File: src/rtl/div_pkg.sv
// Shared types and constants for the sequential signed divider.
package div_pkg;

    typedef enum logic [1:0] {
        IDLE = 2'd0,
        ITER = 2'd1,
        FIX  = 2'd2,
        DONE = 2'd3
    } div_state_t;

    localparam int          DIV_WIDTH     = 32;
    // Edges from the accepting start edge to the edge that raises done.
    localparam int          DIV_LATENCY   = 33;
    localparam logic [31:0] DIV_ZERO_QUOT = 32'hFFFF_FFFF;

endpackage

File: src/rtl/div_step.sv
// One combinational restoring-division step on unsigned magnitudes.
// Latency: 0 (pure comb); backpressure: none.
module div_step
    import div_pkg::*;
#(
    parameter int WIDTH = DIV_WIDTH
) (
    input  logic [WIDTH-1:0] i_rem,
    input  logic [WIDTH-1:0] i_quo,
    input  logic [WIDTH-1:0] i_dvs,
    output logic [WIDTH-1:0] o_rem,
    output logic [WIDTH-1:0] o_quo
);

    logic [WIDTH:0]   w_shift;
    logic             w_ge;
    logic [WIDTH-1:0] w_diff;

    // The shifted remainder needs WIDTH+1 bits when the divisor magnitude is 2^(WIDTH-1).
    assign w_shift = {i_rem, i_quo[WIDTH-1]};
    assign w_ge    = (w_shift >= {1'b0, i_dvs});
    assign w_diff  = w_shift[WIDTH-1:0] - i_dvs;
    assign o_rem   = w_ge ? w_diff : w_shift[WIDTH-1:0];
    assign o_quo   = {i_quo[WIDTH-2:0], w_ge};

endmodule

File: src/rtl/seq_divider.sv
// Signed restoring divider with start/busy/done handshake; fixed 33-edge latency start->done.
// Backpressure: none; start is sampled only in IDLE and ignored while busy or in DONE.
module seq_divider
    import div_pkg::*;
#(
    parameter int WIDTH = DIV_WIDTH,
    parameter int CNT_W = 6
) (
    input  logic             i_clk,
    input  logic             i_rst_n,
    input  logic             i_start,
    input  logic [WIDTH-1:0] i_dividend,
    input  logic [WIDTH-1:0] i_divisor,
    output logic             o_busy,
    output logic             o_done,
    output logic [WIDTH-1:0] o_quotient,
    output logic [WIDTH-1:0] o_remainder,
    output logic             o_div_by_zero
);

    div_state_t       r_state;
    div_state_t       w_next;
    logic [WIDTH-1:0] r_rem;
    logic [WIDTH-1:0] r_quo;
    logic [WIDTH-1:0] r_dvs;
    logic [WIDTH-1:0] r_quotient;
    logic [WIDTH-1:0] r_remainder;
    logic [CNT_W-1:0] r_cnt;
    logic             r_sign_q;
    logic             r_sign_r;
    logic             r_dz;
    logic             r_div_by_zero;
    logic [WIDTH-1:0] w_rem_nxt;
    logic [WIDTH-1:0] w_quo_nxt;
    logic [WIDTH-1:0] w_dd_mag;
    logic [WIDTH-1:0] w_dv_mag;
    logic             w_last;

    // Negating the most negative value yields 2^(WIDTH-1), which is the correct unsigned magnitude.
    assign w_dd_mag = i_dividend[WIDTH-1] ? -i_dividend : i_dividend;
    assign w_dv_mag = i_divisor[WIDTH-1]  ? -i_divisor  : i_divisor;
    assign w_last   = (r_cnt == CNT_W'(WIDTH - 1));

    div_step #(.WIDTH(WIDTH)) u_step (
        .i_rem (r_rem),
        .i_quo (r_quo),
        .i_dvs (r_dvs),
        .o_rem (w_rem_nxt),
        .o_quo (w_quo_nxt)
    );

    always_ff @(posedge i_clk or negedge i_rst_n) begin
        if (!i_rst_n) begin
            r_state <= IDLE;
        end else begin
            r_state <= w_next;
        end
    end

    always_comb begin
        w_next = r_state;
        case (r_state)
            IDLE:    if (i_start) w_next = ITER;
            ITER:    if (w_last)  w_next = FIX;
            FIX:     w_next = DONE;
            DONE:    w_next = IDLE;
            default: w_next = IDLE;
        endcase
    end

    always_comb begin
        o_busy = (r_state == ITER) || (r_state == FIX);
        o_done = (r_state == DONE);
    end

    always_ff @(posedge i_clk or negedge i_rst_n) begin
        if (!i_rst_n) begin
            r_rem         <= '0;
            r_quo         <= '0;
            r_dvs         <= '0;
            r_cnt         <= '0;
            r_sign_q      <= 1'b0;
            r_sign_r      <= 1'b0;
            r_dz          <= 1'b0;
            r_quotient    <= '0;
            r_remainder   <= '0;
            r_div_by_zero <= 1'b0;
        end else begin
            case (r_state)
                IDLE: begin
                    if (i_start) begin
                        r_rem    <= '0;
                        r_quo    <= w_dd_mag;
                        r_dvs    <= w_dv_mag;
                        r_cnt    <= '0;
                        r_sign_q <= i_dividend[WIDTH-1] ^ i_divisor[WIDTH-1];
                        r_sign_r <= i_dividend[WIDTH-1];
                        r_dz     <= (i_divisor == '0);
                    end
                end
                ITER: begin
                    r_rem <= w_rem_nxt;
                    r_quo <= w_quo_nxt;
                    r_cnt <= r_cnt + CNT_W'(1);
                end
                FIX: begin
                    // A zero divisor reports all-ones regardless of dividend sign.
                    r_quotient    <= r_dz ? '1 : (r_sign_q ? -r_quo : r_quo);
                    r_remainder   <= r_sign_r ? -r_rem : r_rem;
                    r_div_by_zero <= r_dz;
                end
                default: ;
            endcase
        end
    end

    assign o_quotient    = r_quotient;
    assign o_remainder   = r_remainder;
    assign o_div_by_zero = r_div_by_zero;

endmodule

File: config.mk
export PLATFORM = asap7
export DESIGN_NAME = seq_divider
export DESIGN_NICKNAME = d
export VERILOG_FILES = /design/src/rtl/div_pkg.sv /design/src/rtl/div_step.sv /design/src/rtl/seq_divider.sv
export SDC_FILE = /design/constraint.sdc
export NUM_CORES = 1
export LEC_CHECK = 0
export BUFFER_PORTS_ARGS = -buffer_cell BUFx2_ASAP7_75t_R
export CAP_MARGIN = 20
export CELL_PAD_IN_SITES_DETAIL_PLACEMENT = 1
export CELL_PAD_IN_SITES_GLOBAL_PLACEMENT = 1
export CORE_MARGIN = 2.5
export CORE_UTILIZATION = 53
export CORNER = WC
export CTS_BUF_LIST = BUFx4_ASAP7_75t_R BUFx8_ASAP7_75t_R
export CTS_CLUSTER_DIAMETER = 15
export DETAILED_ROUTE_END_ITERATION = 10
export HOLD_SLACK_MARGIN = 15.0
export PLACE_DENSITY_LB_ADDON = 0.1
export SLEW_MARGIN = 20
export SYNTH_ARGS = -nofsm -noshare
export SYNTH_HDL_FRONTEND = slang
export SYNTH_HIERARCHICAL = 1
export SYNTH_MINIMUM_KEEP_SIZE = 0
export SYNTH_SLANG_ARGS = --single-unit
File: constraint.sdc
# times in ps, capacitances in fF
create_clock -name i_clk -period 1950 [get_ports i_clk]
set_input_delay 195 -clock i_clk [delete_from_list [all_inputs] [get_ports i_clk]]
set_output_delay 195 -clock i_clk [all_outputs]
set_load 5 [all_outputs]
# Word level (Yosys, flattened, before mapping)
# Index checks and enable logic that the tools add are counted.
# Widths: inputs -> output; s select.
[op_classes] addsub=6 n_lt_le_gt_ge=1 eq_ne=6 mux=15 bitwise=1 reduce_logical=7
[op_table] op="$mux 32" n=8
[op_table] op="$neg 32->32" n=4
[op_table] op="$pmux 32 s2" n=2
[op_table] op="$ge 33x32->1" n=1
[op_table] op="$logic_not 32->1" n=1
[op_table] op="$sub 32x32->32" n=1
[op_table] op="$pmux 6 s2" n=1
[op_table] op="$pmux 2 s4" n=1
[op_table] op="$add 6x1->6 const B" n=1
[op_table] op="$eq 6x5->1 const B" n=1
[op_table] op="$mux 6" n=1
[op_table] op="$reduce_and 2->1" n=3
[op_table] op="$eq 2x2->1 const B" n=2
[op_table] op="$mux 2" n=2
[op_table] op="$ne 2x2->1 const B" n=2
[op_table] op="$eq 2x1->1 const B" n=1
[op_table] op="$logic_not 2->1" n=1
[op_table] op="$reduce_bool 2->1" n=1
[op_table] op="$logic_or 1x1->1" n=1
[op_table] op="$xor 1x1->1" n=1
[word_totals] regBits=172 input_bits=67 out_inout_bits=67 word_cells=47

# Logic depth before layout (Yosys ltp)
# Gate-level depths: netlist of the first run.
[depth] depth_word=4 mapped_depth=16 mapped_depth_nobuf=13

# Hierarchy
# The synthesis of the first run kept the hierarchy.
[by_module_without_submodules] mod="seq_divider" instances=1 cells_each=1150 area_per_inst_um2=156.706 seq_area_each_um2=65.202
[by_module_without_submodules] mod="div_step" instances=1 cells_each=476 area_per_inst_um2=50.345 seq_area_each_um2=0.000

# Worst setup path before layout of the first run
# No wires, ideal clock.
[synth_path] path_kind="register to register" from="register r_rem[12]" to="register r_rem[13]" setup_time_ps=11.2 arrival_time_ps=699.8 required_ps=1938.8 slack_ps=1239.1 path_stages_with_launch=16 path_buffers=3 period_less_slack_ps=710.9 path_cell_list="DFFASRHQNx1 -> INVx1 -> XNOR2x2 -> AND2x2 -> AND2x2 -> AND2x2 -> AO221x1 -> AO211x2 -> AOI21x1 -> INVx2 -> BUFx6f -> BUFx12f -> NAND2x1 -> XNOR2x2 -> AO32x1 -> BUFx2"
[synth_via] elab_chain_cells=3 elab_cells_between_ends=4 classes_between="add/sub (1); order compare (1); mux (2)"
[synth_rtl] element="from (decl)" line_no="seq_divider.sv:23" source="logic [WIDTH-1:0] r_rem;"
[synth_rtl] element="from (signal assigned)" line_no="seq_divider.sv:102" source="r_rem <= w_rem_nxt;"
[synth_rtl] element="$ge 33x32->1" line_no="div_step.sv:21" source="assign w_ge = (w_shift >= {1'b0, i_dvs});"
[synth_rtl] element="net u_step.w_ge" line_no="div_step.sv:16" source="logic w_ge;"
[synth_rtl] element="$mux 32" line_no="div_step.sv:23" source="assign o_rem = w_ge ? w_diff : w_shift[WIDTH-1:0];"
[synth_rtl] element="net w_rem_nxt[13]" line_no="seq_divider.sv:33" source="logic [WIDTH-1:0] w_rem_nxt;"
[synth_rtl] element="$pmux 32 s2" line_no="seq_divider.sv:89" source="case (r_state)"
# The timed path passes the listed nets, and every way through them passes these cells.
# A chain may end at the register's enable or synchronous reset.

# Worst setup path after layout of the first run
[layout_path] from="register r_rem[12]" to="register r_rem[26]"
[layout_via] elab_chain_cells=3 elab_cells_between_ends=4 classes_between="add/sub (1); order compare (1); mux (2)"
[layout_rtl] element="$ge 33x32->1" line_no="div_step.sv:21"
[layout_rtl] element="net w_quo_nxt[0]" line_no="seq_divider.sv:34" source="logic [WIDTH-1:0] w_quo_nxt;"
[layout_rtl] element="$mux 32" line_no="div_step.sv:23"
[layout_rtl] element="net w_rem_nxt[26]" line_no="seq_divider.sv:33"
[layout_rtl] element="$pmux 32 s2" line_no="seq_divider.sv:89"
# The timed path passes the listed nets, and every way through them passes these cells.

==> results.toml, run 1 <==
[setup_path]
critical_path_class = "reg2reg"
slowest_delay_ps = 134
regToRegEndpoint = "r_rem[26]"
worstPathMaxFanout = 31
cp_data_required_time_ps = 2061
crit_top_cell = "AND2x2"
worst_r2r_startpoint = "r_rem[12]"
startpoint_type = "flop"
reg2reg_depth = 12
crit_path_end_kind = "flop"
path_cells = "INVx1 > XNOR2x2 > AND2x2 > AND2x2 > AND2x2 > AO221x1 > AO211x2 > AOI21x1 > INVx2 > AND4x1 > OR5x1 > AO32x1"
arrival_ps = 1008
crit_slowest_cell = "INVx2"
reg2reg_slack_ps = 1053

[clock_network]
cts_buffers = 17
ctsHoldBuffers = 0
insertion_delay_ps = 124
cts_buffer_depth = 2
cts-resized-gates = 0
path_clk_slew_ps = 28
clock-sinks = 172
cts_htree_levels = 4
cts_setup_buffers = 0
root_buffer = "BUFx4"
cts_tree = "built"

[timing]
slew_viol_final = 0
post-route-min-period_ps = 897.2
max_freq_mhz = 1115
skew_ps = 9.623
whs_ps = 78.01
rsz0062_at_grt = "no"
max_slew.worst_pin.slew_ps = 277.9
max-slew-margin-rel_pct = 13.16
tns_ps = 0
setup_violations = 0
final.setup.worst_slack_ps = 1053
hold_viol = 0
finalCritPeriodShare_pct = 46.01

[run_status]
status = "complete, no violations"

[die]
rows = 72
die_h_microns = 24.77
core_area_sq_um = 383.2
dieArea_sq_um = 613.3
initial_core_util_pct = 54.04
io_pins = 134
die_w_microns = 24.77

[layout]
final_cells = 1975
fillers = 2864
antenna_cells = 0
fin_nets = 1886
postLayoutCellArea_sq_um = 223.7
area.growth.synth_to_final_pct = 8.020
drive_gt1_share_pct = 36.32
register_area_sq_um = 65.20
multi_input_area_sq_um = 120.9

[synth]
syn_area_per_cell_sq_um = 0.1273
synthSimpleGateAreaFrac_pct = 19.77
synth_cell_types = 46
synth_area_leaders = "DFFASRHQNx1 (31%), XNOR2x2 (11%), AO21x1 (6.8%)"
synthArstFlopShare_pct = 100.0
synth-seq-area-share_pct = 31.49
synth.cell_area_sq_um = 207.1
synth_xor_area_share_pct = 13.80
synthCells = 1626
synth_comb_area_leader = "compound AO/OA/AOI/OAI gates"
ys.flop_type = "DFFASRHQNx1"
synthAdderAreaFrac_pct = 1.873
synth_top_area_cell = "DFFASRHQNx1"
yosysWarnings = 33
yosysMostFrequentCell = "INVx1"
synth_commonest_cells = "INVx1 (218), DFFASRHQNx1 (172), AO21x1 (162)"
synth.top_cell.area_share_pct = 31.49
ys_ff_latch = 172
synth_compound_gate_area_share_pct = 22.92

[power]
peakVddDrop_v = 0.0008745
power_leakage_nw = 2290
power.density_nw_per_um2 = 3170

[route]
post_drt_wl_per_cell_microns = 2.499
dr_wl_m4_microns = 440
drt-total-wl_microns = 4936
wl_m3_microns = 2257
ant_nets = 0
wl_m2_microns = 2068
drc = 0
first_pass_iters = 4
vias = 15459
drt_iter0_drc = 473
viasPerCell = 7.827

[placement]
pre_cts_ws_ps = 1067
placed_area_sq_um = 218.4
gp_congestion = 0.5977
port_buffers = 133
place_inst = 1939
dp_hpwl_microns = 3858

[job]
drv_cap = 0

[global_route]
grt_max_degree = 76
grt-ovfl-total = 0
grt_first_pass_wirelength_microns = 7591
grt_usage_pct = 9.463
grt_pass1_vias = 14083

[hold_path]
hp-class = "in2async"
-- state kept, by name (all words and copies together) (netlist names) --
signal	count
o_div_by_zero	1
o_quotient	32
o_remainder	32
r_cnt	6
r_dvs	32
r_dz	1
r_quo	32
r_rem	32
r_sign_q	1
r_sign_r	1
r_state	2
-- where the power goes --
part | internal (W) | switching (W) | total [W]
clock | 0.0000290 | 0.0000311 | 0.0000602
combinational | 0.000255 | 0.000232 | 0.000489
sequential | 0.000128 | 0.0000319 | 0.000160
total | 0.000412 | 0.000295 | 0.000709
-- metrics by stage --
step           total power [W]  util, %
2_1_floorplan        0.0006160        -
3_3_place_gp         0.0006396    57.00
3_5_place_dp         0.0006465    57.00
4_1_cts              0.0007072    58.17
5_1_grt              0.0007360    58.37
6_report             0.0007090    58.37
-- per-layer routing --
metal / global-route usage (%) / up-vias / part of all wire (%)
M1: - / 5758 / -
M2: 23.71 / 8796 / 42
M3: 17.48 / 813 / 46
M4: 2.439 / 90 / 8.9
M5: 2.714 / 2 / 3.4
M6: 0 / 0 / 0
M7: 0 / - / 0
-- worst max-delay path by stage --
stage | start | endpoint | slack [ps]
floorplan | r_rem[12] | r_rem[13] | 1239
global placement | r_rem[12] | r_rem[27] | 1087
detailed placement | r_rem[12] | r_rem[26] | 1067
CTS | r_rem[12] | r_rem[26] | 1058
global route | r_rem[12] | r_rem[27] | 1028
finish | r_rem[12] | r_rem[26] | 1053
-- cell type report --
type,instances,area share (%)
multi-input cells,1084,54.04
flip-flops and latches,172,29.15
repair buffers,149,5.183
inverters,222,4.374
tie cells,172,3.364
well taps,144,1.877
clock buffers,20,1.532
clock inverters,12,0.4759
-- logic make-up (layout without fill, tap and decap cells) --
logic type      count (synthesis)  count (layout)
fa+ha+maj                      29              29
flops                         172             172
compound gates                435             435
simple gates                  442             442
xor+xnor                      178             178
other cells                     1             172
buf+inv                       369             403
-- placed cells by master, fill, tap and decap left out, types with 4 or more instances in the layout --
cell type,count
INVx1,217
DFFASRHQNx1,172
TIEHIx1,172
AO21x1,161
XNOR2x2,144
BUFx2,139
AND2x2,106
OA21x2,89
AND3x1,63
AO32x1,59
NAND2x1,58
AND4x1,49
OR3x1,46
OR2x2,45
XOR2x2,32
AOI22x1,28
MAJx2,28
OR4x1,27
OAI21x1,25
BUFx8,20
AO221x1,19
OA211x2,17
AOI21x1,16
NOR2x1,15
AND5x1,15
INVx2,9
AOI211x1,9
OR5x1,7
AO31x2,4
-- worst max-delay path, delay by kind of cell (launching register included) --
kind            cells  cell delay, ps
flops               1             126
simple gates        5             232
xor+xnor            1              72
buf+inv             2             203
compound gates      4             243
Note: power is estimated with default switching activity, not from simulation.
==> run 2: changes to the inputs <==
- CORE_UTILIZATION: 53 -> 50
- clock period: 1950 -> 860 ps (I/O delays scaled with it)
==> run 2 against run 1 <==
Via count down 0.21%. Clock skew down 0.45 ps. Clock-buffer cell count up 1. Final cell count up 1.5%. Clock power up 130%. Hold slack worse by 54 ps. Wire length up 3.1%.
==> results.toml, run 2 (same netlist as run 1, synthesis figures left out) <==
[timing]
whs_ps = 23.60
rsz0062_at_grt = "no"
finalCritPeriodShare_pct = 92.53
max-slew-margin-rel_pct = 26.09
skew_ps = 9.177
slew_viol_final = 0
hold_viol = 0
post-route-min-period_ps = 795.7
max_slew.worst_pin.slew_ps = 236.5
setup_violations = 0
tns_ps = 0
max_freq_mhz = 1257

[layout]
multi_input_area_sq_um = 120.9
fillers = 2994
area.growth.synth_to_final_pct = 9.175
register_area_sq_um = 65.20
final_common_cell = "INVx1"
fin_nets = 1912
final_core_util_pct = 55.72
antenna_cells = 0
final_cell_mix = "INVx1 (217), DFFASRHQNx1 (172), TIEHIx1 (172)"
drive_gt1_share_pct = 37.21

[clock_network]
insertion_delay_ps = 126
cts_htree_levels = 4
clock-sinks = 172
root_buffer = "BUFx4"
cts_tree = "built"
path_clk_slew_ps = 30
cts_buffers = 17
cts_buffer_depth = 2

[placement]
port_buffers = 133
gp_congestion = 0.5767
dp_hpwl_microns = 3985

[job]
drv_cap = 0

[global_route]
grt_max_degree = 74
grt-ovfl-total = 0
grt_first_pass_wirelength_microns = 7838
grt_pass1_vias = 14172
grt_usage_pct = 9.391

[setup_path]
critical_path_class = "reg2reg"
worstPathMaxFanout = 31
arrival_ps = 909
startpoint_type = "flop"
crit_slowest_cell = "DFFASRHQNx1"
path_cells = "INVx1 > XNOR2x1 > AND4x1 > AND3x1 > AND3x1 > AO221x1 > AO21x1 > AOI21x1 > INVx2 > AND2x2 > XNOR2x2 > AO32x1"
crit_path_end_kind = "flop"
slowest_delay_ps = 125
cp_data_required_time_ps = 974
crit_top_cell = "AND3x1"

[power]
power.density_nw_per_um2 = 7170
peakVddDrop_v = 0.002053
power_leakage_nw = 2309

[route]
drc = 0
post_drt_wl_per_cell_microns = 2.539
wl_m3_microns = 2315
wl_m2_microns = 2139
drt-total-wl_microns = 5091
dr_wl_m4_microns = 482
first_pass_iters = 4
drt_iter0_drc = 437
vias = 15427
ant_nets = 0
viasPerCell = 7.694

[die]
die_w_microns = 25.35
rows = 74
die_h_microns = 25.35
io_pins = 134
initial_core_util_pct = 51.04
core_area_sq_um = 405.7
dieArea_sq_um = 642.6

[run_status]
status = "complete, no violations"

[hold_path]
hp-class = "in2reg"
[run 2: cell count changes in the layout (fill, tap and decap cells not counted), moves of 2 or more]
cell,before,now
CKINVDCx5p33,0,2
INVx2,9,6
INVx3,0,2
BUFx3,2,4
BUFx4,1,3
BUFx2,139,163
BUFx4f,0,2
[run 2: report_power, final]
group	switching [W]	leakage, nW	internal (W)
Sequential	0.0000739	377	0.000290
Clock	0.0000734	81.2	0.0000660
Combinational	0.000532	1850	0.000583
Total	0.000679	2310	0.000939
[run 2: routing by layer]
metal	part of all wire, %	GRT usage [%]	up-vias
M7	0	0	-
M1	-	-	5811
M2	42	23.59	8715
M3	45	17.40	812
M5	3.0	2.490	0
M6	0	0	0
M4	9.5	2.453	89
[run 2: per-stage QoR]
step                      setup slack, ps  cell area (sq um)  instances  total power [W]
after floorplan                     149.1              214.5       1797         0.001394
after global placement              91.13              219.5       1957         0.001460
final                               64.28              226.0       2005         0.001621
after global routing                39.85              226.0       2005         0.001684
after detailed placement            75.90              219.5       1957         0.001475
after CTS                           67.79              225.2       1998         0.001616
[run 2: worst paths after layout]
path,start,to,slack (ps),cells past startpoint
setup reg to reg,r_rem[14],r_rem[0],64,12
max in group asynchronous,i_rst_n,r_quo[4],746,3
hold reg to reg,o_quotient[18],o_quotient[18],82,1
setup / recovery,r_rem[14],r_rem[0],64,12
min in group asynchronous,i_rst_n,o_remainder[12],39,3
hold / removal,i_divisor[18],r_dvs[18],24,4
[run 2: critical path: cells and delay by family, from the launching register on]
kind,cells,cell delay [ps]
flip-flops,1,125
buffers and inverters,2,174
AO/OA/AOI/OAI,4,133
AND/OR/NAND/NOR,4,225
XOR/XNOR,2,113
[run 2: area by class of cell]
cell class / instances / share of cell area (%)
inverter: 222 / 4.328
tie: 172 / 3.328
timing repair buffer: 175 / 5.953
multi-input combinational: 1084 / 53.47
clock buffer: 21 / 1.529
tap: 148 / 1.909
sequential: 172 / 28.84
clock inverter: 11 / 0.6385
[run 2: what timing repair did]
item | CTS | global route
hold endpoints to repair | 81 | 3
endpoints found under the setup margin | 0 | 0
setup buffers | 0 | 0
hold buffers | 9 | 3
==> run 3: changes to the inputs <==
- PLACE_DENSITY: not set -> 0.9
- PLACE_DENSITY_LB_ADDON: 0.1 -> not set
==> run 3 against run 2 <==
Fmax rose by 1.8%. Power fell by 0.51%. Worst setup slack better by 14 ps. Clock skew increased by 0.85 ps. Die area stayed put. Largest power group unchanged.
==> results.toml, run 3 (same netlist as run 1, synthesis figures left out) <==
[route]
vias = 15521
drt_iter0_drc = 441
drc = 0
first_pass_iters = 4
viasPerCell = 7.772
dr_wl_m4_microns = 521
post_drt_wl_per_cell_microns = 2.505
wl_m3_microns = 2357
wl_m2_microns = 1914
ant_nets = 0
drt-total-wl_microns = 5003

[layout]
area.growth.synth_to_final_pct = 9.112
fin_nets = 1905
antenna_cells = 0
drive_gt1_share_pct = 36.94
multi_input_area_sq_um = 120.9
final_cells = 1997
final_common_cell = "INVx1"
final_cell_mix = "INVx1 (217), DFFASRHQNx1 (172), TIEHIx1 (172)"
fillers = 2907
register_area_sq_um = 65.20

[die]
dieArea_sq_um = 642.6
die_w_microns = 25.35
io_pins = 134
die_h_microns = 25.35
core_area_sq_um = 405.7
initial_core_util_pct = 51.04
rows = 74

[power]
power.internal_w = 0.0009347
power.density_nw_per_um2 = 7138
power_leakage_nw = 2308
peakVddDrop_v = 0.002651
pwr-share-comb_pct = 69.2
clkPwrFrac_pct = 8.4
switching_share_pct = 41.89
p_sw_w = 0.0006755
seqPwrFrac_pct = 22.5

[global_route]
grt_pass1_vias = 14370
grt_first_pass_wirelength_microns = 7702
grt_usage_pct = 9.165
grtUsagem2_pct = 21.93
top_usage_layer = "M2"
grt-ovfl-total = 0
grt_max_degree = 81
m4_usage_pct = 2.250
use_m3_pct = 17.52

[timing]
max-slew-margin-rel_pct = 28.27
post-route-min-period_ps = 781.8
skew_ps = 10.03
finalCritPeriodShare_pct = 90.91
slew_viol_final = 0
rsz0062_at_grt = "no"
setup_violations = 0
max_freq_mhz = 1279
max_slew.worst_pin.slew_ps = 229.5
hold_viol = 0
tns_ps = 0

[setup_path]
worstPathMaxFanout = 31
arrival_ps = 890
crit_path_end_kind = "flop"
slowest_delay_ps = 115
cp_data_required_time_ps = 968
startpoint_type = "flop"
critical_path_class = "reg2reg"
path_cells = "INVx1 > INVx2 > AO221x1 > AO222x2 > AND2x2 > OAI21x1 > AO211x2 > AOI21x1 > INVx2 > OA21x2 > XNOR2x2 > AO32x1"
crit_slowest_cell = "DFFASRHQNx1"
crit_top_cell = "INVx2"

[placement]
place_inst = 1951
port_buffers = 133
gp_congestion = 0.5909
dp_hpwl_microns = 3880

[clock_network]
cts_buffers = 17
cts_tree = "built"
cts_buffer_depth = 2
cts_setup_buffers = 0
clock-sinks = 172
root_buffer = "BUFx4"
insertion_delay_ps = 123
path_clk_slew_ps = 29
cts_htree_levels = 4

[hold_path]
hp-class = "in2reg"

[run_status]
status = "complete, no violations"

[job]
drv_cap = 0
run 3: cell types whose count changed in the layout (fill, tap and decap cells not counted), sizes merged:
cell	change
BUF	-9
CKINVDC	+1
run 3: worst paths after layout:
kind                                     from             end  slack [ps]  depth (start not counted)
worst max-delay path                 r_rem[1]       r_rem[25]          78                         12
worst min-delay path            i_divisor[18]       r_dvs[18]          23                          4
worst max register to register       r_rem[1]       r_rem[25]          78                         12
worst min register to register      r_dvs[31]       r_dvs[31]          82                          1
max in group asynchronous             i_rst_n  o_quotient[23]         699                          6
min in group asynchronous             i_rst_n       r_quo[18]          37                          4
run 3: stage by stage:
stage / util [%] / hold WS [ps] / instance area [sq um] / power, W / setup WS (ps)
3_3_place_gp: 54.02 / 82.19 / 219.2 / 0.001446 / 106.4
6_report: 55.69 / 23.40 / 225.9 / 0.001613 / 78.15
4_1_cts: 55.39 / 17.52 / 224.7 / 0.001605 / 82.76
3_5_place_dp: 54.02 / 83.04 / 219.2 / 0.001467 / 95.44
2_1_floorplan: - / 57.75 / 214.5 / 0.001394 / 149.1
5_1_grt: 55.69 / 15.03 / 225.9 / 0.001674 / 54.12
run 3: timing repair:
item | in CTS | in global routing
endpoints found under the hold margin | 64 | 4
hold buffers | 7 | 2
endpoints found under the setup margin | 0 | 0
run 3: worst max-delay path, delay by kind of cell, from the launching register on:
family                 cells  cell delay, ps
AO/OA/AOI/OAI              7             361
XOR/XNOR                   1              53
buffers and inverters      3             195
flip-flops                 1             115
AND/OR/NAND/NOR            1              39
run 3: cell type report:
class | instances | area share [%]
multi-input cells | 1084 | 53.50
flip-flops and latches | 172 | 28.86
repair buffers | 168 | 5.873
inverters | 222 | 4.330
tie cells | 172 | 3.330
well taps | 148 | 1.910
clock buffers | 19 | 1.439
clock inverters | 12 | 0.7551
run 3: per-layer routing:
layer | up-vias | share of wire [%]
M1 | 5794 | -
M2 | 8743 | 38
M3 | 865 | 47
M4 | 117 | 10
M5 | 2 | 4.1
M6 | 0 | 0.060
M7 | - | 0
run 3: power by group through the flow:
stage | logic [W] | registers (W) | clock network (W)
after CTS | 0.00111 | 0.000362 | 0.000136
final | 0.00112 | 0.000362 | 0.000135
after floorplan | 0.00105 | 0.000347 | 0
after global placement | 0.00108 | 0.000363 | 0
after detailed placement | 0.00110 | 0.000366 | 0
after global routing | 0.00116 | 0.000368 | 0.000143
